The PDK used here is IHP SG13G2 with a modified .lib file: the timing, capacitance and power values were changed, while the .lef, .gds and wire RC files are unchanged. All results below are for the modified .lib, and differ from what the original PDK gives.

## src/rtl/instruction_decode_if.sv

```systemverilog
// Fetch / write-back / ID-EX signal bundle for the MIPS32 decode stage.
// The slave modport is the decode stage; the master drives it from upstream.
interface instruction_decode_if;
  logic        if_valid;
  logic [31:0] if_instr;
  logic [9:0]  if_pc;
  logic        ex_stall;
  logic        flush;
  logic        wb_en;
  logic [4:0]  wb_addr;
  logic [31:0] wb_data;

  logic        load_use_stall;
  logic        id_valid;
  logic [31:0] id_rs_data;
  logic [31:0] id_rt_data;
  logic [31:0] id_imm;
  logic [4:0]  id_dest;
  logic [4:0]  id_rs;
  logic [4:0]  id_rt;
  logic [2:0]  id_alu_op;
  logic        id_reg_write;
  logic        id_mem_read;
  logic        id_mem_write;
  logic        id_mem_to_reg;
  logic        id_alu_src;
  logic        id_branch;
  logic        id_jump;
  logic        id_illegal;
  logic [9:0]  id_pc_plus1;
  logic [9:0]  id_branch_target;
  logic [9:0]  id_jump_target;

  modport slave (
    input  if_valid, if_instr, if_pc, ex_stall, flush, wb_en, wb_addr, wb_data,
    output load_use_stall, id_valid, id_rs_data, id_rt_data, id_imm, id_dest,
           id_rs, id_rt, id_alu_op, id_reg_write, id_mem_read, id_mem_write,
           id_mem_to_reg, id_alu_src, id_branch, id_jump, id_illegal,
           id_pc_plus1, id_branch_target, id_jump_target
  );

  modport master (
    output if_valid, if_instr, if_pc, ex_stall, flush, wb_en, wb_addr, wb_data,
    input  load_use_stall, id_valid, id_rs_data, id_rt_data, id_imm, id_dest,
           id_rs, id_rt, id_alu_op, id_reg_write, id_mem_read, id_mem_write,
           id_mem_to_reg, id_alu_src, id_branch, id_jump, id_illegal,
           id_pc_plus1, id_branch_target, id_jump_target
  );
endinterface

```

## src/rtl/instruction_decode.sv

```systemverilog
// MIPS32 instruction decode stage: register file with write-through bypass,
// control decode, branch/jump targets, load-use detection and the ID/EX register.
module instruction_decode (
  input  logic                  clk,
  input  logic                  rst_n,
  instruction_decode_if.slave   bus
);
  localparam logic [5:0] OP_RTYPE = 6'h00, OP_ADDI = 6'h08, OP_LW = 6'h23,
                         OP_SW = 6'h2B, OP_BEQ = 6'h04, OP_J = 6'h02;
  localparam logic [2:0] ALU_ADD = 3'd0, ALU_SUB = 3'd1, ALU_AND = 3'd2,
                         ALU_OR = 3'd3, ALU_SLT = 3'd4;

  typedef struct packed {
    logic reg_write;
    logic mem_read;
    logic mem_write;
    logic mem_to_reg;
    logic alu_src;
    logic branch;
    logic jump;
    logic illegal;
  } ctrl_t;

  typedef struct packed {
    logic        valid;
    ctrl_t       ctrl;
    logic [31:0] rs_data;
    logic [31:0] rt_data;
    logic [31:0] imm;
    logic [4:0]  dest;
    logic [4:0]  rs;
    logic [4:0]  rt;
    logic [2:0]  alu_op;
    logic [9:0]  pc_plus1;
    logic [9:0]  branch_target;
    logic [9:0]  jump_target;
  } idex_t;

  logic [31:0] rf_q [32];
  idex_t       idex_q, idex_d;

  logic [5:0]  opcode, funct;
  logic [4:0]  rs, rt, rd;
  logic [31:0] rs_val, rt_val;
  ctrl_t       dec_ctrl;
  logic [2:0]  dec_alu_op;
  logic [4:0]  dec_dest;
  logic        reads_rt;
  logic        load_use;

  assign opcode = bus.if_instr[31:26];
  assign rs     = bus.if_instr[25:21];
  assign rt     = bus.if_instr[20:16];
  assign rd     = bus.if_instr[15:11];
  assign funct  = bus.if_instr[5:0];

  // r0 is never written, so its storage stays at the reset value of 0.
  always_ff @(posedge clk or negedge rst_n) begin
    if (!rst_n) begin
      for (int i = 0; i < 32; i++) rf_q[i] <= '0;
    end else if (bus.wb_en && bus.wb_addr != 5'd0) begin
      rf_q[bus.wb_addr] <= bus.wb_data;
    end
  end

  always_comb begin
    rs_val = rf_q[rs];
    rt_val = rf_q[rt];
    if (bus.wb_en && bus.wb_addr != 5'd0 && bus.wb_addr == rs) rs_val = bus.wb_data;
    if (bus.wb_en && bus.wb_addr != 5'd0 && bus.wb_addr == rt) rt_val = bus.wb_data;
    if (rs == 5'd0) rs_val = '0;
    if (rt == 5'd0) rt_val = '0;
  end

  always_comb begin
    dec_ctrl   = '0;
    dec_alu_op = ALU_ADD;
    dec_dest   = 5'd0;
    reads_rt   = 1'b0;
    case (opcode)
      OP_RTYPE: begin
        reads_rt = 1'b1;
        case (funct)
          6'h20: dec_alu_op = ALU_ADD;
          6'h22: dec_alu_op = ALU_SUB;
          6'h24: dec_alu_op = ALU_AND;
          6'h25: dec_alu_op = ALU_OR;
          6'h2A: dec_alu_op = ALU_SLT;
          default: dec_ctrl.illegal = 1'b1;
        endcase
        if (!dec_ctrl.illegal) begin
          dec_ctrl.reg_write = 1'b1;
          dec_dest           = rd;
        end
      end
      OP_ADDI: begin
        dec_ctrl.reg_write = 1'b1;
        dec_ctrl.alu_src   = 1'b1;
        dec_dest           = rt;
      end
      OP_LW: begin
        dec_ctrl.reg_write  = 1'b1;
        dec_ctrl.mem_read   = 1'b1;
        dec_ctrl.mem_to_reg = 1'b1;
        dec_ctrl.alu_src    = 1'b1;
        dec_dest            = rt;
      end
      OP_SW: begin
        dec_ctrl.mem_write = 1'b1;
        dec_ctrl.alu_src   = 1'b1;
        reads_rt           = 1'b1;
      end
      OP_BEQ: begin
        dec_ctrl.branch = 1'b1;
        dec_alu_op      = ALU_SUB;
        reads_rt        = 1'b1;
      end
      OP_J:    dec_ctrl.jump = 1'b1;
      default: dec_ctrl.illegal = 1'b1;
    endcase
  end

  assign load_use = idex_q.valid && idex_q.ctrl.mem_read && idex_q.dest != 5'd0 &&
                    bus.if_valid &&
                    (idex_q.dest == rs || (reads_rt && idex_q.dest == rt));

  // A killed or bubbled entry also clears its controls so nothing downstream acts on it.
  always_comb begin
    idex_d = idex_q;
    if (bus.flush || (!bus.ex_stall && load_use)) begin
      idex_d.valid = 1'b0;
      idex_d.ctrl  = '0;
    end else if (!bus.ex_stall) begin
      idex_d.valid         = bus.if_valid;
      idex_d.ctrl          = bus.if_valid ? dec_ctrl : '0;
      idex_d.rs_data       = rs_val;
      idex_d.rt_data       = rt_val;
      idex_d.imm           = {{16{bus.if_instr[15]}}, bus.if_instr[15:0]};
      idex_d.dest          = dec_dest;
      idex_d.rs            = rs;
      idex_d.rt            = rt;
      idex_d.alu_op        = dec_alu_op;
      idex_d.pc_plus1      = bus.if_pc + 10'd1;
      idex_d.branch_target = bus.if_pc + 10'd1 + bus.if_instr[9:0];
      idex_d.jump_target   = bus.if_instr[9:0];
    end
  end

  always_ff @(posedge clk or negedge rst_n) begin
    if (!rst_n) idex_q <= '0;
    else        idex_q <= idex_d;
  end

  assign bus.load_use_stall   = load_use;
  assign bus.id_valid         = idex_q.valid;
  assign bus.id_rs_data       = idex_q.rs_data;
  assign bus.id_rt_data       = idex_q.rt_data;
  assign bus.id_imm           = idex_q.imm;
  assign bus.id_dest          = idex_q.dest;
  assign bus.id_rs            = idex_q.rs;
  assign bus.id_rt            = idex_q.rt;
  assign bus.id_alu_op        = idex_q.alu_op;
  assign bus.id_reg_write     = idex_q.ctrl.reg_write;
  assign bus.id_mem_read      = idex_q.ctrl.mem_read;
  assign bus.id_mem_write     = idex_q.ctrl.mem_write;
  assign bus.id_mem_to_reg    = idex_q.ctrl.mem_to_reg;
  assign bus.id_alu_src       = idex_q.ctrl.alu_src;
  assign bus.id_branch        = idex_q.ctrl.branch;
  assign bus.id_jump          = idex_q.ctrl.jump;
  assign bus.id_illegal       = idex_q.ctrl.illegal;
  assign bus.id_pc_plus1      = idex_q.pc_plus1;
  assign bus.id_branch_target = idex_q.branch_target;
  assign bus.id_jump_target   = idex_q.jump_target;
endmodule

```

## src/flat_wrapper.sv

```systemverilog
// flat-port wrapper written by rule: the top's interface ports become plain ports
module instruction_decode_flat 
  (clk, rst_n, bus_if_valid, bus_if_instr, bus_if_pc, bus_ex_stall, bus_flush, bus_wb_en, bus_wb_addr, bus_wb_data, bus_load_use_stall, bus_id_valid, bus_id_rs_data, bus_id_rt_data, bus_id_imm, bus_id_dest, bus_id_rs, bus_id_rt, bus_id_alu_op, bus_id_reg_write, bus_id_mem_read, bus_id_mem_write, bus_id_mem_to_reg, bus_id_alu_src, bus_id_branch, bus_id_jump, bus_id_illegal, bus_id_pc_plus1, bus_id_branch_target, bus_id_jump_target);
  instruction_decode_if bus_i ();
  input  logic clk;
  input  logic rst_n;
  input wire logic [$bits(bus_i.if_valid)-1:0] bus_if_valid;
  input wire logic [$bits(bus_i.if_instr)-1:0] bus_if_instr;
  input wire logic [$bits(bus_i.if_pc)-1:0] bus_if_pc;
  input wire logic [$bits(bus_i.ex_stall)-1:0] bus_ex_stall;
  input wire logic [$bits(bus_i.flush)-1:0] bus_flush;
  input wire logic [$bits(bus_i.wb_en)-1:0] bus_wb_en;
  input wire logic [$bits(bus_i.wb_addr)-1:0] bus_wb_addr;
  input wire logic [$bits(bus_i.wb_data)-1:0] bus_wb_data;
  output wire logic [$bits(bus_i.load_use_stall)-1:0] bus_load_use_stall;
  output wire logic [$bits(bus_i.id_valid)-1:0] bus_id_valid;
  output wire logic [$bits(bus_i.id_rs_data)-1:0] bus_id_rs_data;
  output wire logic [$bits(bus_i.id_rt_data)-1:0] bus_id_rt_data;
  output wire logic [$bits(bus_i.id_imm)-1:0] bus_id_imm;
  output wire logic [$bits(bus_i.id_dest)-1:0] bus_id_dest;
  output wire logic [$bits(bus_i.id_rs)-1:0] bus_id_rs;
  output wire logic [$bits(bus_i.id_rt)-1:0] bus_id_rt;
  output wire logic [$bits(bus_i.id_alu_op)-1:0] bus_id_alu_op;
  output wire logic [$bits(bus_i.id_reg_write)-1:0] bus_id_reg_write;
  output wire logic [$bits(bus_i.id_mem_read)-1:0] bus_id_mem_read;
  output wire logic [$bits(bus_i.id_mem_write)-1:0] bus_id_mem_write;
  output wire logic [$bits(bus_i.id_mem_to_reg)-1:0] bus_id_mem_to_reg;
  output wire logic [$bits(bus_i.id_alu_src)-1:0] bus_id_alu_src;
  output wire logic [$bits(bus_i.id_branch)-1:0] bus_id_branch;
  output wire logic [$bits(bus_i.id_jump)-1:0] bus_id_jump;
  output wire logic [$bits(bus_i.id_illegal)-1:0] bus_id_illegal;
  output wire logic [$bits(bus_i.id_pc_plus1)-1:0] bus_id_pc_plus1;
  output wire logic [$bits(bus_i.id_branch_target)-1:0] bus_id_branch_target;
  output wire logic [$bits(bus_i.id_jump_target)-1:0] bus_id_jump_target;
  assign bus_i.if_valid = bus_if_valid;
  assign bus_i.if_instr = bus_if_instr;
  assign bus_i.if_pc = bus_if_pc;
  assign bus_i.ex_stall = bus_ex_stall;
  assign bus_i.flush = bus_flush;
  assign bus_i.wb_en = bus_wb_en;
  assign bus_i.wb_addr = bus_wb_addr;
  assign bus_i.wb_data = bus_wb_data;
  assign bus_load_use_stall = bus_i.load_use_stall;
  assign bus_id_valid = bus_i.id_valid;
  assign bus_id_rs_data = bus_i.id_rs_data;
  assign bus_id_rt_data = bus_i.id_rt_data;
  assign bus_id_imm = bus_i.id_imm;
  assign bus_id_dest = bus_i.id_dest;
  assign bus_id_rs = bus_i.id_rs;
  assign bus_id_rt = bus_i.id_rt;
  assign bus_id_alu_op = bus_i.id_alu_op;
  assign bus_id_reg_write = bus_i.id_reg_write;
  assign bus_id_mem_read = bus_i.id_mem_read;
  assign bus_id_mem_write = bus_i.id_mem_write;
  assign bus_id_mem_to_reg = bus_i.id_mem_to_reg;
  assign bus_id_alu_src = bus_i.id_alu_src;
  assign bus_id_branch = bus_i.id_branch;
  assign bus_id_jump = bus_i.id_jump;
  assign bus_id_illegal = bus_i.id_illegal;
  assign bus_id_pc_plus1 = bus_i.id_pc_plus1;
  assign bus_id_branch_target = bus_i.id_branch_target;
  assign bus_id_jump_target = bus_i.id_jump_target;
  instruction_decode u_core (.clk(clk), .rst_n(rst_n), .bus(bus_i));
endmodule
```

## config.mk

```make
export PLATFORM = ihp-sg13g2
export DESIGN_NAME = instruction_decode_flat
export DESIGN_NICKNAME = d
export VERILOG_FILES = /design/src/rtl/instruction_decode_if.sv /design/src/rtl/instruction_decode.sv /design/src/flat_wrapper.sv
export SDC_FILE = /design/constraint.sdc
export NUM_CORES = 2
export LEC_CHECK = 0
export BUFFER_PORTS_ARGS = -buffer_cell sg13g2_buf_1
export CAP_MARGIN = 20
export CORE_ASPECT_RATIO = 0.6
export CORE_MARGIN = 20
export CORE_UTILIZATION = 45
export DETAILED_ROUTE_END_ITERATION = 12
export LIB_FILES = /design/modified/sg13g2_stdcell_typ_1p20V_25C.lib
export PLACE_DENSITY = 0.63
export SLEW_MARGIN = 10
export SYNTH_ARGS = -nofsm -noshare
export SYNTH_HDL_FRONTEND = slang
export SYNTH_SLANG_ARGS = --single-unit
```

## constraint.sdc

```tcl
create_clock -name clk -period 2.3 [get_ports clk]
set_clock_uncertainty 0.2 [all_clocks]
set_input_delay 0.46 -clock clk [delete_from_list [all_inputs] [get_ports clk]]
set_output_delay 0.46 -clock clk [all_outputs]
set_load 0.01 [all_outputs]
```

## ihp-sg13g2_excerpts/config.mk

```make
# Excerpt of ihp-sg13g2/config.mk
# The design's config.mk overrides what is set with ?=.
export DONT_USE_CELLS += \
sg13g2_lgcp_1 \
sg13g2_sighold \
sg13g2_slgcp_1 \
sg13g2_dfrbp_2
export CORE_MARGIN ?= 17.5
export PLACE_DENSITY ?= 0.65
export MIN_ROUTING_LAYER    ?= Metal2
export MAX_ROUTING_LAYER    ?= Metal5
```

## ihp-sg13g2_excerpts/tech.lef

```lef
# Excerpt of ihp-sg13g2/lef/sg13g2_tech.lef
LAYER Metal2
  TYPE ROUTING ;
  DIRECTION VERTICAL ;
  PITCH 0.48 ;
  WIDTH 0.20 ;
END Metal2
LAYER Metal3
  TYPE ROUTING ;
  DIRECTION HORIZONTAL ;
  PITCH 0.42 ;
  WIDTH 0.20 ;
END Metal3
LAYER Metal4
  TYPE ROUTING ;
  DIRECTION VERTICAL ;
  PITCH 0.48 ;
  WIDTH 0.20 ;
END Metal4
LAYER Metal5
  TYPE ROUTING ;
  DIRECTION HORIZONTAL ;
  PITCH 0.42 ;
  WIDTH 0.20 ;
END Metal5
# Excerpt of ihp-sg13g2/lef/sg13g2_stdcell.lef
SITE CoreSite
  CLASS CORE ;
  SIZE 0.48 BY 3.78 ;
END CoreSite
```

## ihp-sg13g2_excerpts/setRC.tcl

```tcl
# Excerpt of ihp-sg13g2/setRC.tcl
# Resistance in kohm and capacitance in pF, per um of wire. Final timing uses extracted values instead.
set_layer_rc -layer Metal2 -resistance 2.53519E-03 -capacitance 1.69121E-04
set_layer_rc -layer Metal3 -resistance 1.54329E-03 -capacitance 1.82832E-04
set_layer_rc -layer Metal4 -resistance 6.31424E-04 -capacitance 1.66454E-04
set_layer_rc -layer Metal5 -resistance 6.84051E-04 -capacitance 8.57431E-05
set_wire_rc -signal -resistance 2.07259E-03 -capacitance 1.73072E-04
set_wire_rc -clock -resistance 2.48603E-03 -capacitance 1.44812E-04
```

## ihp-sg13g2_excerpts/modified/cells.lib

```liberty
/* Modified .lib (not the original IHP SG13G2 values) */
/* An excerpt, not the whole library; the values are the modified ones that the flow read. Cells:
   for some kinds of gate, the type with the most instances after synthesis. It also covers part of
   the worst setup path after layout. Delay tables are given for some arcs of that path, cut to the
   rows and columns near its slews and loads. Further tables are examples, with their first few
   index points only. Everything else is left out. */
/* /design/modified/sg13g2_stdcell_typ_1p20V_25C.lib (modified) */
library (sg13g2_stdcell_typ_1p20V_25C) {
  delay_model : table_lookup;
  capacitive_load_unit (1,pf);
  leakage_power_unit : "1pW";
  time_unit : "1ns";
  voltage_unit : "1V";
  nom_voltage : 1.2;
  power_lut_template (POWER_7x7ds1) {
    variable_1 : input_transition_time;
    variable_2 : total_output_net_capacitance;
  }
  lu_table_template (TIMING_DELAY_7x7ds1) {
    variable_1 : input_net_transition;
    variable_2 : total_output_net_capacitance;
  }
  power_lut_template (passive_POWER_7x1ds1) {
    variable_1 : input_transition_time;
  }
  cell (sg13g2_a21oi_1) {
    area : 9.072;
    cell_leakage_power : 224.375;
    pin (Y) {
      direction : "output";
      function : "!((A1*A2)+B1)";
      timing () {
        related_pin : "A2";
        timing_sense : negative_unate;
        timing_type : combinational;
        cell_rise (TIMING_DELAY_7x7ds1) {
          index_1 ("0.0966, 0.174");
          index_2 ("0.001, 0.0234");
          values ( \
            "0.084787, 0.22403", \
            "0.102139, 0.252426" \
          );
        }
      }
    }
    pin (A1) {
      direction : "input";
      capacitance : 0.00415921;
    }
    pin (A2) {
      direction : "input";
      capacitance : 0.0042083;
    }
    pin (B1) {
      direction : "input";
      capacitance : 0.00397204;
    }
  }
  cell (sg13g2_and4_1) {
    area : 14.5152;
    cell_leakage_power : 214.192;
    pin (X) {
      direction : "output";
      function : "(A*B*C*D)";
      timing () {
        related_pin : "A";
        timing_sense : positive_unate;
        timing_type : combinational;
        cell_rise (TIMING_DELAY_7x7ds1) {
          index_1 ("0.0186, 0.0966, 0.174");
          index_2 ("0.001, 0.0234, 0.039");
          values ( \
            "0.103543, 0.178951, 0.220418", \
            "0.130913, 0.206946, 0.248339", \
            "0.153267, 0.230134, 0.271803" \
          );
        }
      }
    }
    pin (A) {
      direction : "input";
      capacitance : 0.00296221;
    }
    pin (B) {
      direction : "input";
      capacitance : 0.00311974;
    }
    pin (C) {
      direction : "input";
      capacitance : 0.00311399;
    }
    pin (D) {
      direction : "input";
      capacitance : 0.00312394;
    }
  }
  cell (sg13g2_buf_1) {
    area : 7.2576;
    cell_leakage_power : 216.221;
    pin (X) {
      direction : "output";
      function : "A";
      timing () {
        related_pin : "A";
        timing_sense : positive_unate;
        timing_type : combinational;
        cell_rise (TIMING_DELAY_7x7ds1) {
          index_1 ("0.0186, 0.0966");
          index_2 ("0.001, 0.0234");
          values ( \
            "0.0362817, 0.08418", \
            "0.0605712, 0.108936" \
          );
        }
      }
      internal_power () {
        related_pin : "A";
        rise_power (POWER_7x7ds1) {
          index_1 ("0.0186, 0.0966");
          index_2 ("0.001, 0.0234");
          values ( \
            "0.00560013, 0.00600193", \
            "0.00533419, 0.00566353" \
          );
        }
      }
    }
    pin (A) {
      direction : "input";
      capacitance : 0.00294241;
    }
  }
  cell (sg13g2_buf_2) {
    area : 9.072;
    pin (X) {
      direction : "output";
      function : "A";
      timing () {
        related_pin : "A";
        timing_sense : positive_unate;
        timing_type : combinational;
        cell_rise (TIMING_DELAY_7x7ds1) {
          index_1 ("0.0186, 0.0966, 0.174");
          index_2 ("0.001, 0.0468, 0.078");
          values ( \
            "0.0409299, 0.0921275, 0.124076", \
            "0.0682611, 0.120248, 0.152161", \
            "0.0859451, 0.139013, 0.170975" \
          );
        }
      }
    }
    pin (A) {
      direction : "input";
      capacitance : 0.00340504;
    }
  }
  cell (sg13g2_dfrbpq_1) {
    area : 48.9888;
    cell_leakage_power : 643.25;
    pin (Q) {
      direction : "output";
      function : "IQ";
      timing () {
        related_pin : "CLK";
        timing_sense : non_unate;
        timing_type : rising_edge;
        cell_rise (TIMING_DELAY_7x7ds1) {
          index_1 ("0.0186, 0.0966");
          index_2 ("0.001, 0.0234");
          values ( \
            "0.156312, 0.221556", \
            "0.193883, 0.259702" \
          );
        }
      }
    }
    pin (CLK) {
      direction : "input";
      capacitance : 0.00329592;
      internal_power () {
        rise_power (passive_POWER_7x1ds1) {
          index_1 ("0.0186, 0.0966");
          values ( \
            "0.0148027, 0.0142851" \
          );
        }
      }
    }
    pin (D) {
      direction : "input";
      capacitance : 0.00168935;
    }
    pin (RESET_B) {
      direction : "input";
      capacitance : 0.00605313;
    }
    ff (IQ,IQN) {
      clear : "RESET_B'";
      clocked_on : "CLK";
      next_state : "D";
    }
  }
  cell (sg13g2_inv_1) {
    area : 5.4432;
    cell_leakage_power : 120.336;
    pin (Y) {
      direction : "output";
      function : "!(A)";
      timing () {
        related_pin : "A";
        timing_sense : negative_unate;
        timing_type : combinational;
        cell_rise (TIMING_DELAY_7x7ds1) {
          index_1 ("0.0186, 0.0966");
          index_2 ("0.001, 0.0234");
          values ( \
            "0.0180969, 0.0747093", \
            "0.0350534, 0.112094" \
          );
        }
      }
    }
    pin (A) {
      direction : "input";
      capacitance : 0.00272408;
    }
  }
  cell (sg13g2_mux2_1) {
    area : 18.144;
    cell_leakage_power : 344.875;
    pin (X) {
      direction : "output";
      function : "(!S*A0)+(S*A1)";
      timing () {
        related_pin : "A0";
        timing_sense : positive_unate;
        timing_type : combinational;
        cell_rise (TIMING_DELAY_7x7ds1) {
          index_1 ("0.0186, 0.0966, 0.174");
          index_2 ("0.001, 0.0234");
          values ( \
            "0.074652, 0.141382", \
            "0.108209, 0.175254", \
            "0.131045, 0.198933" \
          );
        }
      }
      internal_power () {
        related_pin : "S";
        rise_power (POWER_7x7ds1) {
          index_1 ("0.0186, 0.0966");
          index_2 ("0.001, 0.0234");
          values ( \
            "0.0130705, 0.0136186", \
            "0.012939, 0.0134593" \
          );
        }
      }
    }
    pin (A0) {
      direction : "input";
      capacitance : 0.00342008;
    }
    pin (A1) {
      direction : "input";
      capacitance : 0.00354807;
    }
    pin (S) {
      direction : "input";
      capacitance : 0.00621188;
    }
  }
  cell (sg13g2_nand2_1) {
    area : 7.2576;
    cell_leakage_power : 112.931;
    pin (Y) {
      direction : "output";
      function : "!(A*B)";
    }
    pin (A) {
      direction : "input";
      capacitance : 0.00279935;
    }
    pin (B) {
      direction : "input";
      capacitance : 0.00288878;
    }
  }
  cell (sg13g2_nand3_1) {
    area : 9.072;
    pin (Y) {
      direction : "output";
      function : "!(A*B*C)";
      timing () {
        related_pin : "C";
        timing_sense : negative_unate;
        timing_type : combinational;
        cell_fall (TIMING_DELAY_7x7ds1) {
          index_1 ("0.0186, 0.0966");
          index_2 ("0.001, 0.0234, 0.039");
          values ( \
            "0.0388627, 0.130909, 0.194101", \
            "0.0563672, 0.152159, 0.21569" \
          );
        }
      }
    }
    pin (A) {
      direction : "input";
      capacitance : 0.00279338;
    }
    pin (B) {
      direction : "input";
      capacitance : 0.00291921;
    }
    pin (C) {
      direction : "input";
      capacitance : 0.00288979;
    }
  }
  cell (sg13g2_nor2_1) {
    area : 7.2576;
    cell_leakage_power : 133.507;
    pin (Y) {
      direction : "output";
      function : "!(A+B)";
      timing () {
        related_pin : "B";
        timing_sense : negative_unate;
        timing_type : combinational;
        cell_rise (TIMING_DELAY_7x7ds1) {
          index_1 ("0.0186, 0.0966");
          index_2 ("0.001, 0.0234, 0.039");
          values ( \
            "0.0357981, 0.169563, 0.260557", \
            "0.0589015, 0.20522, 0.296315" \
          );
        }
      }
    }
    pin (A) {
      direction : "input";
      capacitance : 0.00374004;
    }
    pin (B) {
      direction : "input";
      capacitance : 0.00359044;
    }
  }
  cell (sg13g2_o21ai_1) {
    area : 9.072;
    cell_leakage_power : 298.87;
    pin (Y) {
      direction : "output";
      function : "!((A1+A2)*B1)";
      timing () {
        related_pin : "A1";
        timing_sense : negative_unate;
        timing_type : combinational;
        cell_rise (TIMING_DELAY_7x7ds1) {
          index_1 ("0.0186, 0.0966, 0.174");
          index_2 ("0.001, 0.0234");
          values ( \
            "0.0481259, 0.161011", \
            "0.0686508, 0.184343", \
            "0.0819965, 0.204311" \
          );
        }
      }
    }
    pin (A1) {
      direction : "input";
      capacitance : 0.00333783;
    }
    pin (A2) {
      direction : "input";
      capacitance : 0.00330719;
    }
    pin (B1) {
      direction : "input";
      capacitance : 0.00317753;
    }
  }
  cell (sg13g2_or2_1) {
    area : 9.072;
    cell_leakage_power : 207.96;
    pin (X) {
      direction : "output";
      function : "(A+B)";
    }
    pin (A) {
      direction : "input";
      capacitance : 0.00343156;
    }
    pin (B) {
      direction : "input";
      capacitance : 0.003193;
    }
  }
  cell (sg13g2_or4_1) {
    area : 14.5152;
    pin (X) {
      direction : "output";
      function : "(A+B+C+D)";
      timing () {
        related_pin : "D";
        timing_sense : positive_unate;
        timing_type : combinational;
        cell_fall (TIMING_DELAY_7x7ds1) {
          index_1 ("0.0966, 0.174");
          index_2 ("0.0234, 0.039, 0.0648");
          values ( \
            "0.279017, 0.324685, 0.393161", \
            "0.305825, 0.351828, 0.420448" \
          );
        }
      }
    }
    pin (A) {
      direction : "input";
      capacitance : 0.00359711;
    }
    pin (B) {
      direction : "input";
      capacitance : 0.00347104;
    }
    pin (C) {
      direction : "input";
      capacitance : 0.0034255;
    }
    pin (D) {
      direction : "input";
      capacitance : 0.00331138;
    }
  }
  cell (sg13g2_xnor2_1) {
    area : 14.5152;
    cell_leakage_power : 331.104;
    pin (Y) {
      direction : "output";
      function : "!(A^B)";
      timing () {
        related_pin : "A";
        timing_sense : non_unate;
        timing_type : combinational;
        cell_rise (TIMING_DELAY_7x7ds1) {
          index_1 ("0.0186, 0.0966, 0.174");
          index_2 ("0.001, 0.0234");
          values ( \
            "0.0456927, 0.156589", \
            "0.0688278, 0.18361", \
            "0.0831996, 0.206948" \
          );
        }
      }
    }
    pin (A) {
      direction : "input";
      capacitance : 0.0062964;
    }
    pin (B) {
      direction : "input";
      capacitance : 0.00569891;
    }
  }
}
```

Results with the modified .lib:
After elaboration in Yosys (flattened, before gate mapping)
Index checks and enable logic that the tools add are counted.
{"block": "totals", "inputBits": 85, "register_bits": 1161, "word_cells": 132}
{"block": "op_classes", "order_cmp": 4, "mux": 31, "n_bitwise": 5, "n_reduce_logical": 24, "n_eq_ne": 15, "addsub": 2}
{"operator": "bitwise mux 1024 bit", "count": 1}
{"operator": "binary-select mux 32 bit (select 5 bit)", "count": 2}
{"operator": "two-way mux 32 bit", "count": 9}
{"operator": "demux 32 bit (select 5 bit)", "count": 1}
{"operator": "two-way mux 153 bit", "count": 1}
{"operator": "== test 6 bit (second input constant)", "count": 7}
{"operator": "== test 5 bit", "count": 4}
{"operator": ">= comparator 6 bit (second input constant)", "count": 3}
{"operator": "inverter 5 -> 6 bit", "count": 3}
{"operator": "case mux 3 bit (4 select lines)", "count": 1}
{"operator": "adder 10 x 1 -> 10 bit (second input constant)", "count": 1}
{"operator": "adder 10 bit", "count": 1}
{"operator": "logical AND 1 bit", "count": 10}
{"operator": "logical NOT 5 bit", "count": 2}
{"operator": "case mux 5 bit (2 select lines)", "count": 1}
{"operator": "nonzero test 5 bit", "count": 2}
{"operator": "OR reduction 5 bit", "count": 2}
{"operator": "two-way mux 1 bit", "count": 9}
{"operator": "two-way mux 9 bit", "count": 1}
{"operator": "two-way mux 8 bit", "count": 1}
{"operator": "== test 6 x 2 -> 1 bit (second input constant)", "count": 1}
{"operator": "== test 6 x 3 -> 1 bit (second input constant)", "count": 1}
{"operator": "== test 6 x 4 -> 1 bit (second input constant)", "count": 1}
{"operator": "logical NOT 6 bit", "count": 1}
{"operator": "other kinds (11)", "count": 15}

Depth between registers and ports, before layout
{"block": "logic_depth", "depth_word": 10, "ltp_mapped": 14, "depth_no_buf": 9}

Worst setup path after synthesis
Ideal clock, no wire load.
{"block": "synth_timing", "kind": "input port to flip-flop", "startpoint": "input port bus_if_instr[23]", "endpoint": "register u_core.idex_q, in the netlist u_core.bus.id_rs_data[14]", "arrival_ns": 1.731, "path_buffers": 3, "path_stages": 9, "slack_ns": 0.251, "setup_ns": 0.118, "required_time_ns": 1.982, "cell_sequence": "buf_2 -> buf_4 -> buf_1 -> mux4_1 -> mux2_1 -> mux4_1 -> mux2_1 -> a22oi_1 -> inv_1"}
{"block": "synth_between", "elab_chain_cells": 7}
{"item": "start, declared", "line_no": "flat_wrapper.sv:8", "rtl": "input wire logic [$bits(bus_i.if_instr)-1:0] bus_if_instr;"}
{"item": "branches (longest 7 deep; another with binary-select mux 32 bit (select 5 bit))"}
{"item": "end signal, assigned", "line_no": "instruction_decode.sv:151", "rtl": "else idex_q <= idex_d;"}
{"item": "end, declared", "line_no": "instruction_decode.sv:40", "rtl": "idex_t idex_q, idex_d;"}
Parallel ways; which one is timed is not known. The select of a mux whose other input is x is not followed.
A chain may end at the register's enable or synchronous reset.

Worst setup path in the final report
{"block": "layout_timing", "startpoint": "input port bus_if_instr[27]", "endpoint": "output port bus_load_use_stall"}
{"block": "layout_between", "elab_chain_cells": 6}
{"item": "== test 6 bit, or another cell as far along", "line_no": "instruction_decode.sv:80", "rtl": "case (opcode)"}
{"item": "OR reduction 3 bit (no source line) (*)"}
{"item": "two-way mux 1 bit (*)", "line_no": "instruction_decode.sv:80"}
{"item": "logical AND 1 bit (*)", "line_no": "instruction_decode.sv:125", "rtl": "(idex_q.dest == rs || (reads_rt && idex_q.dest == rt));"}
{"item": "logical OR 1 bit (*)", "line_no": "instruction_decode.sv:125"}
{"item": "logical AND 1 bit (*)", "line_no": "instruction_decode.sv:124", "rtl": "bus.if_valid &&"}
{"item": "end, declared", "line_no": "flat_wrapper.sv:15", "rtl": "output wire logic [$bits(bus_i.load_use_stall)-1:0] bus_load_use_stall;"}
Every way passes the cells marked *; elsewhere a longest branch is shown, timed or not.

Cells and area after synthesis, for the excerpt's cell types
{"cell_type": "mux2_1", "count": 1204, "area_um2": 21845.4}
{"cell_type": "dfrbpq_1", "count": 1118, "area_um2": 54769.5}
{"cell_type": "buf_1", "count": 459, "area_um2": 3331.2}
{"cell_type": "o21ai_1", "count": 110, "area_um2": 997.9}
{"cell_type": "inv_1", "count": 108, "area_um2": 587.9}
{"cell_type": "a21oi_1", "count": 92, "area_um2": 834.6}
{"cell_type": "nand2_1", "count": 86, "area_um2": 624.2}
{"cell_type": "nor2_1", "count": 81, "area_um2": 587.9}
{"cell_type": "buf_2", "count": 68, "area_um2": 616.9}
{"cell_type": "xnor2_1", "count": 29, "area_um2": 420.9}
{"cell_type": "nand3_1", "count": 20, "area_um2": 181.4}
{"cell_type": "or2_1", "count": 5, "area_um2": 45.4}
{"cell_type": "and4_1", "count": 3, "area_um2": 43.5}
{"cell_type": "or4_1", "count": 2, "area_um2": 29.0}
{"cell_type": "types not in the excerpt (21)", "count": 785, "area_um2": 23479.2}
{"cell_type": "total", "count": 4170, "area_um2": 108395.0}

Cell delays on the worst setup path of the routed design
Loads are pin plus wire capacitance. Wire resistance can move a delay away from a plain table lookup.
{"block": "layout_path_start", "kind": "input port to output port", "input_arrival_ns": 0.4600}
{"cell_type": "buf_1", "arc": "A to X", "edge_in_out": "rise to rise", "input_wire_delay_ns": 0.0001, "input_slew_ns": 0.0002, "load_cap_pF": 0.0164, "arc_delay_ns": 0.0634, "t_out_ns": 0.5234}
{"cell_type": "nand3_1", "arc": "C to Y", "edge_in_out": "rise to fall", "input_wire_delay_ns": 0.0002, "input_slew_ns": 0.0541, "load_cap_pF": 0.0158, "arc_delay_ns": 0.1086, "t_out_ns": 0.6322}
{"cell_type": "or4_1", "arc": "D to X", "edge_in_out": "fall to fall", "input_wire_delay_ns": 0.0002, "input_slew_ns": 0.1028, "load_cap_pF": 0.0404, "arc_delay_ns": 0.3296, "t_out_ns": 0.9619}
{"cell_type": "a21oi_1", "arc": "A2 to Y", "edge_in_out": "fall to rise", "input_wire_delay_ns": 0.0021, "input_slew_ns": 0.1668, "load_cap_pF": 0.0043, "arc_delay_ns": 0.1227, "t_out_ns": 1.0867}
{"cell_type": "buf_2", "arc": "A to X", "edge_in_out": "rise to rise", "input_wire_delay_ns": 0.0000, "input_slew_ns": 0.0767, "load_cap_pF": 0.0058, "arc_delay_ns": 0.0667, "t_out_ns": 1.1535}
{"cell_type": "a22oi_1", "arc": "B2 to Y", "edge_in_out": "rise to fall", "input_wire_delay_ns": 0.0001, "input_slew_ns": 0.0192, "load_cap_pF": 0.0267, "arc_delay_ns": 0.1447, "t_out_ns": 1.2982}
{"cell_type": "buf_4", "arc": "A to X", "edge_in_out": "fall to fall", "input_wire_delay_ns": 0.0010, "input_slew_ns": 0.1805, "load_cap_pF": 0.0090, "arc_delay_ns": 0.0962, "t_out_ns": 1.3954}
{"cell_type": "nor2_1", "arc": "B to Y", "edge_in_out": "fall to rise", "input_wire_delay_ns": 0.0001, "input_slew_ns": 0.0210, "load_cap_pF": 0.0075, "arc_delay_ns": 0.0752, "t_out_ns": 1.4708}
{"cell_type": "buf_1", "arc": "A to X", "edge_in_out": "rise to rise", "input_wire_delay_ns": 0.0001, "input_slew_ns": 0.0836, "load_cap_pF": 0.0145, "arc_delay_ns": 0.0854, "t_out_ns": 1.5563}
{"block": "layout_capture", "arrival_ns": 1.5565, "required_time_ns": 1.6400, "slack_ns": 0.0835}

Results with the modified .lib:
==> flow_summary.json <==
{
  "die_y_um": 420,
  "drv_fanout": 1,
  "crit_type": "input port to primary output",
  "pre_cts_ws_ps": -233,
  "grtUsageTotal": 0.122,
  "maxSlewHeadroom": 0.822,
  "worstSetupStartpoint": "bus_if_instr[27]",
  "clock_path_buffers": 4,
  "ys_seq_area_frac": 0.505,
  "cts_buffers": 189,
  "synth_fp_nets": 4255,
  "final_cells": 5076,
  "dpl_cell_area_mm2": 0.116,
  "status": "finished with violations",
  "r2r_start": "u_core.bus.id_dest[4]",
  "place_inst": 4868,
  "post-cts-setup-buffers": 0,
  "cp_max_fo": 3,
  "clkPwrFrac": 0.270,
  "yosysTopAreaCellShare": 0.505,
  "wl_mm": 275,
  "overflow": 0,
  "antenna_found_initial": 4,
  "pwr-share-comb": 0.134,
  "yosys.area.top_type": "dfrbpq_1",
  "dpl.hpwl_mm": 209,
  "power.switching_uw": 13000,
  "syn_area_per_cell_um2": 26.0,
  "metal4_usage": 0.00214,
  "area_growth_pct": 15.2,
  "end_kind": "primary output",
  "num_rows": 99,
  "violations": "fanout limit",
  "synth_area_leaders": "dfrbpq_1 51%, mux2_1 20%, mux4_1 19%, buf_1 3.1%, o21ai_1 0.92%",
  "synth-seq-cells": 1118,
  "netlist_area_mm2": 0.108,
  "crit_arrival_ps": 1560,
  "core_mm2": 0.237,
  "start_kind": "input port",
  "die-area_mm2": 0.283,
  "grt_max_degree": 17,
  "grt_pass1_vias": 42900,
  "first_iter_violations": 1738,
  "vias": 39000,
  "timing_worst_slew_pin_value_ps": 446,
  "postLayoutCellArea_mm2": 0.125,
  "swShare": 0.175,
  "fmax_mhz": 451,
  "path_clk_slew_ps": 20,
  "drtPass1Iterations": 5,
  "tritoncts": "built",
  "setup_slack_ps": 83.5,
  "busiest_layer": "Metal2",
  "initial_core_util": 0.458,
  "largest_reg_flops": 992,
  "regMostFlops": "u_core.rf_q",
  "intPower_uw": 61000,
  "setup_viol": 0,
  "irDropWorstVdd_mv": 13.0,
  "gp_congestion": 0.480,
  "rsz0062_at_grt": "false",
  "hold_viol": 0,
  "port_buffers": 238,
  "finalCriticalPeriod_ps": 2220,
  "antenna_left": 0,
  "syn_inst": 4170,
  "cts_sinks": 1118,
  "slew_viol_final": 0,
  "yosysUniqueCellTypes": 35,
  "final_util": 0.527,
  "drive_gt1_frac": 0.120,
  "tap_cells": 0,
  "cellLeakagePower_uw": 17.2,
  "hp-start": "u_core.bus.id_branch_target[0]",
  "diodes": 0,
  "metal3_usage": 0.232,
  "clock_latency_ps": 330,
  "wire_per_inst_um": 54.2,
  "cts_root_buf": "buf_16",
  "grt_pass1_wl_mm": 387,
  "fin_crit_sh": 0.964,
  "viasPerCell": 7.68,
  "nets": 5150,
  "drc": 0,
  "io_pins": 239,
  "powerDensity_mw_per_mm2": 592,
  "worstPathRequired_ps": 1640,
  "die_width_um": 674,
  "yosysWarnings": 1,
  "use_metal2": 0.255,
  "cts_max_level": 5,
  "hold_ws_ps": 55.0,
  "seq_power_share": 0.596,
  "fillerInstances": 11800,
  "maxCapViolations": 0,
  "hold_class": "flop to flop"
}
## layout by cell type, fill, tap and decap left out, drive strengths merged
cell / synthesis / final
a21o: 9 / 9
a21oi: 94 / 94
a221oi: 35 / 35
a22oi: 72 / 72
and2: 3 / 3
and3: 1 / 1
and4: 3 / 3
buf: 538 / 1437
dfrbpq: 1118 / 1118
dlygate4sd3: 0 / 6
inv: 109 / 110
mux2: 1204 / 1204
mux4: 541 / 541
nand2: 87 / 87
nand2b: 40 / 40
nand3: 20 / 20
nand3b: 4 / 4
nand4: 7 / 7
nor2: 82 / 82
nor2b: 20 / 20
nor3: 12 / 12
nor4: 7 / 7
o21ai: 110 / 110
or2: 5 / 5
or3: 1 / 1
or4: 2 / 2
xnor2: 29 / 29
xor2: 17 / 17
## power by group through the flow
stage	Combinational (uW)	Clock, uW	Sequential (uW)
4_1_cts	9880	19900	44000
5_1_grt	10400	20600	44400
3_5_place_dp	9840	0	44200
2_1_floorplan	7710	0	43500
6_report	9900	20000	44100
3_3_place_gp	9780	0	44200
## what timing repair did
item,CTS,global route
hold endpoints to repair,9,0
cloned,0,0
setup endpoints to repair,1,1
pin swaps,0,0
hold buffers,6,0
gates resized for setup,2,1
## per-stage QoR
step | setup TNS [ps] | total power (uW)
finish | 0 | 73900
CTS | 0 | 73800
global route | 0 | 75400
detailed placement | -4680 | 54000
floorplan | 0 | 51200
global placement | -568 | 53900
## final cells by class
cell class	instances	area, um^2	area share
clock inverter	1	7.26	0.0000581
timing repair buffer	1242	11600	0.0928
inverter	109	595	0.00476
multi-input combinational	2405	48800	0.391
sequential	1118	54800	0.438
clock buffer	201	9120	0.0730
## cell usage after synthesis (all sizes together)
| cell | n |
|---|---|
| nand3 | 20 |
| xor2 | 17 |
| o21ai | 110 |
| nor4 | 7 |
| a22oi | 72 |
| nand3b | 4 |
| or3 | 1 |
| inv | 109 |
| dfrbpq | 1118 |
| nor2 | 82 |
| nand2 | 87 |
| mux4 | 541 |
| nand4 | 7 |
| nor3 | 12 |
| and2 | 3 |
| nor2b | 20 |
| a21oi | 94 |
| buf | 538 |
| mux2 | 1204 |
| nand2b | 40 |
| or4 | 2 |
| or2 | 5 |
| xnor2 | 29 |
| a221oi | 35 |
| and3 | 1 |
| a21o | 9 |
| and4 | 3 |
## worst max-delay path, cell delays in order
cell     delay [ps]
buf_1            60
nand3_1         110
or4_1           330
a21oi_1         120
buf_2            70
a22oi_1         140
buf_4           100
nor2_1           80
buf_1            90
## worst paths after layout
| kind | slack (ps) | cells past startpoint | endpoint |
|---|---|---|---|
| worst max-delay path | 80 | 9 | bus_load_use_stall |
| worst min-delay path | 50 | 2 | u_core.bus.id_branch_target[0] |
| worst max register to register | 310 | 14 | u_core.bus.id_branch_target[6] |
| worst min register to register | 50 | 2 | u_core.bus.id_branch_target[0] |
| max in group asynchronous | 910 | 6 | u_core.bus.id_rs_data[16] |
| min in group asynchronous | 460 | 2 | u_core.rf_q[343] |
## layer usage
layer	vias to the layer above	wire length, um
Metal5	-	90
Metal4	10	4860
Metal3	599	143000
Metal2	19500	127000
Metal1	18900	-
## logic make-up (layout without fill, tap and decap cells)
family / after synthesis / in the layout / synth area share
buf+inv: 647 / 1553 / 0.0442
compound gates: 320 / 320 / 0.0301
simple gates: 294 / 294 / 0.0225
mux: 1745 / 1745 / 0.392
flops: 1118 / 1118 / 0.505
xor+xnor: 46 / 46 / 0.00616
No activity file was read; power rests on OpenSTA's default activity.
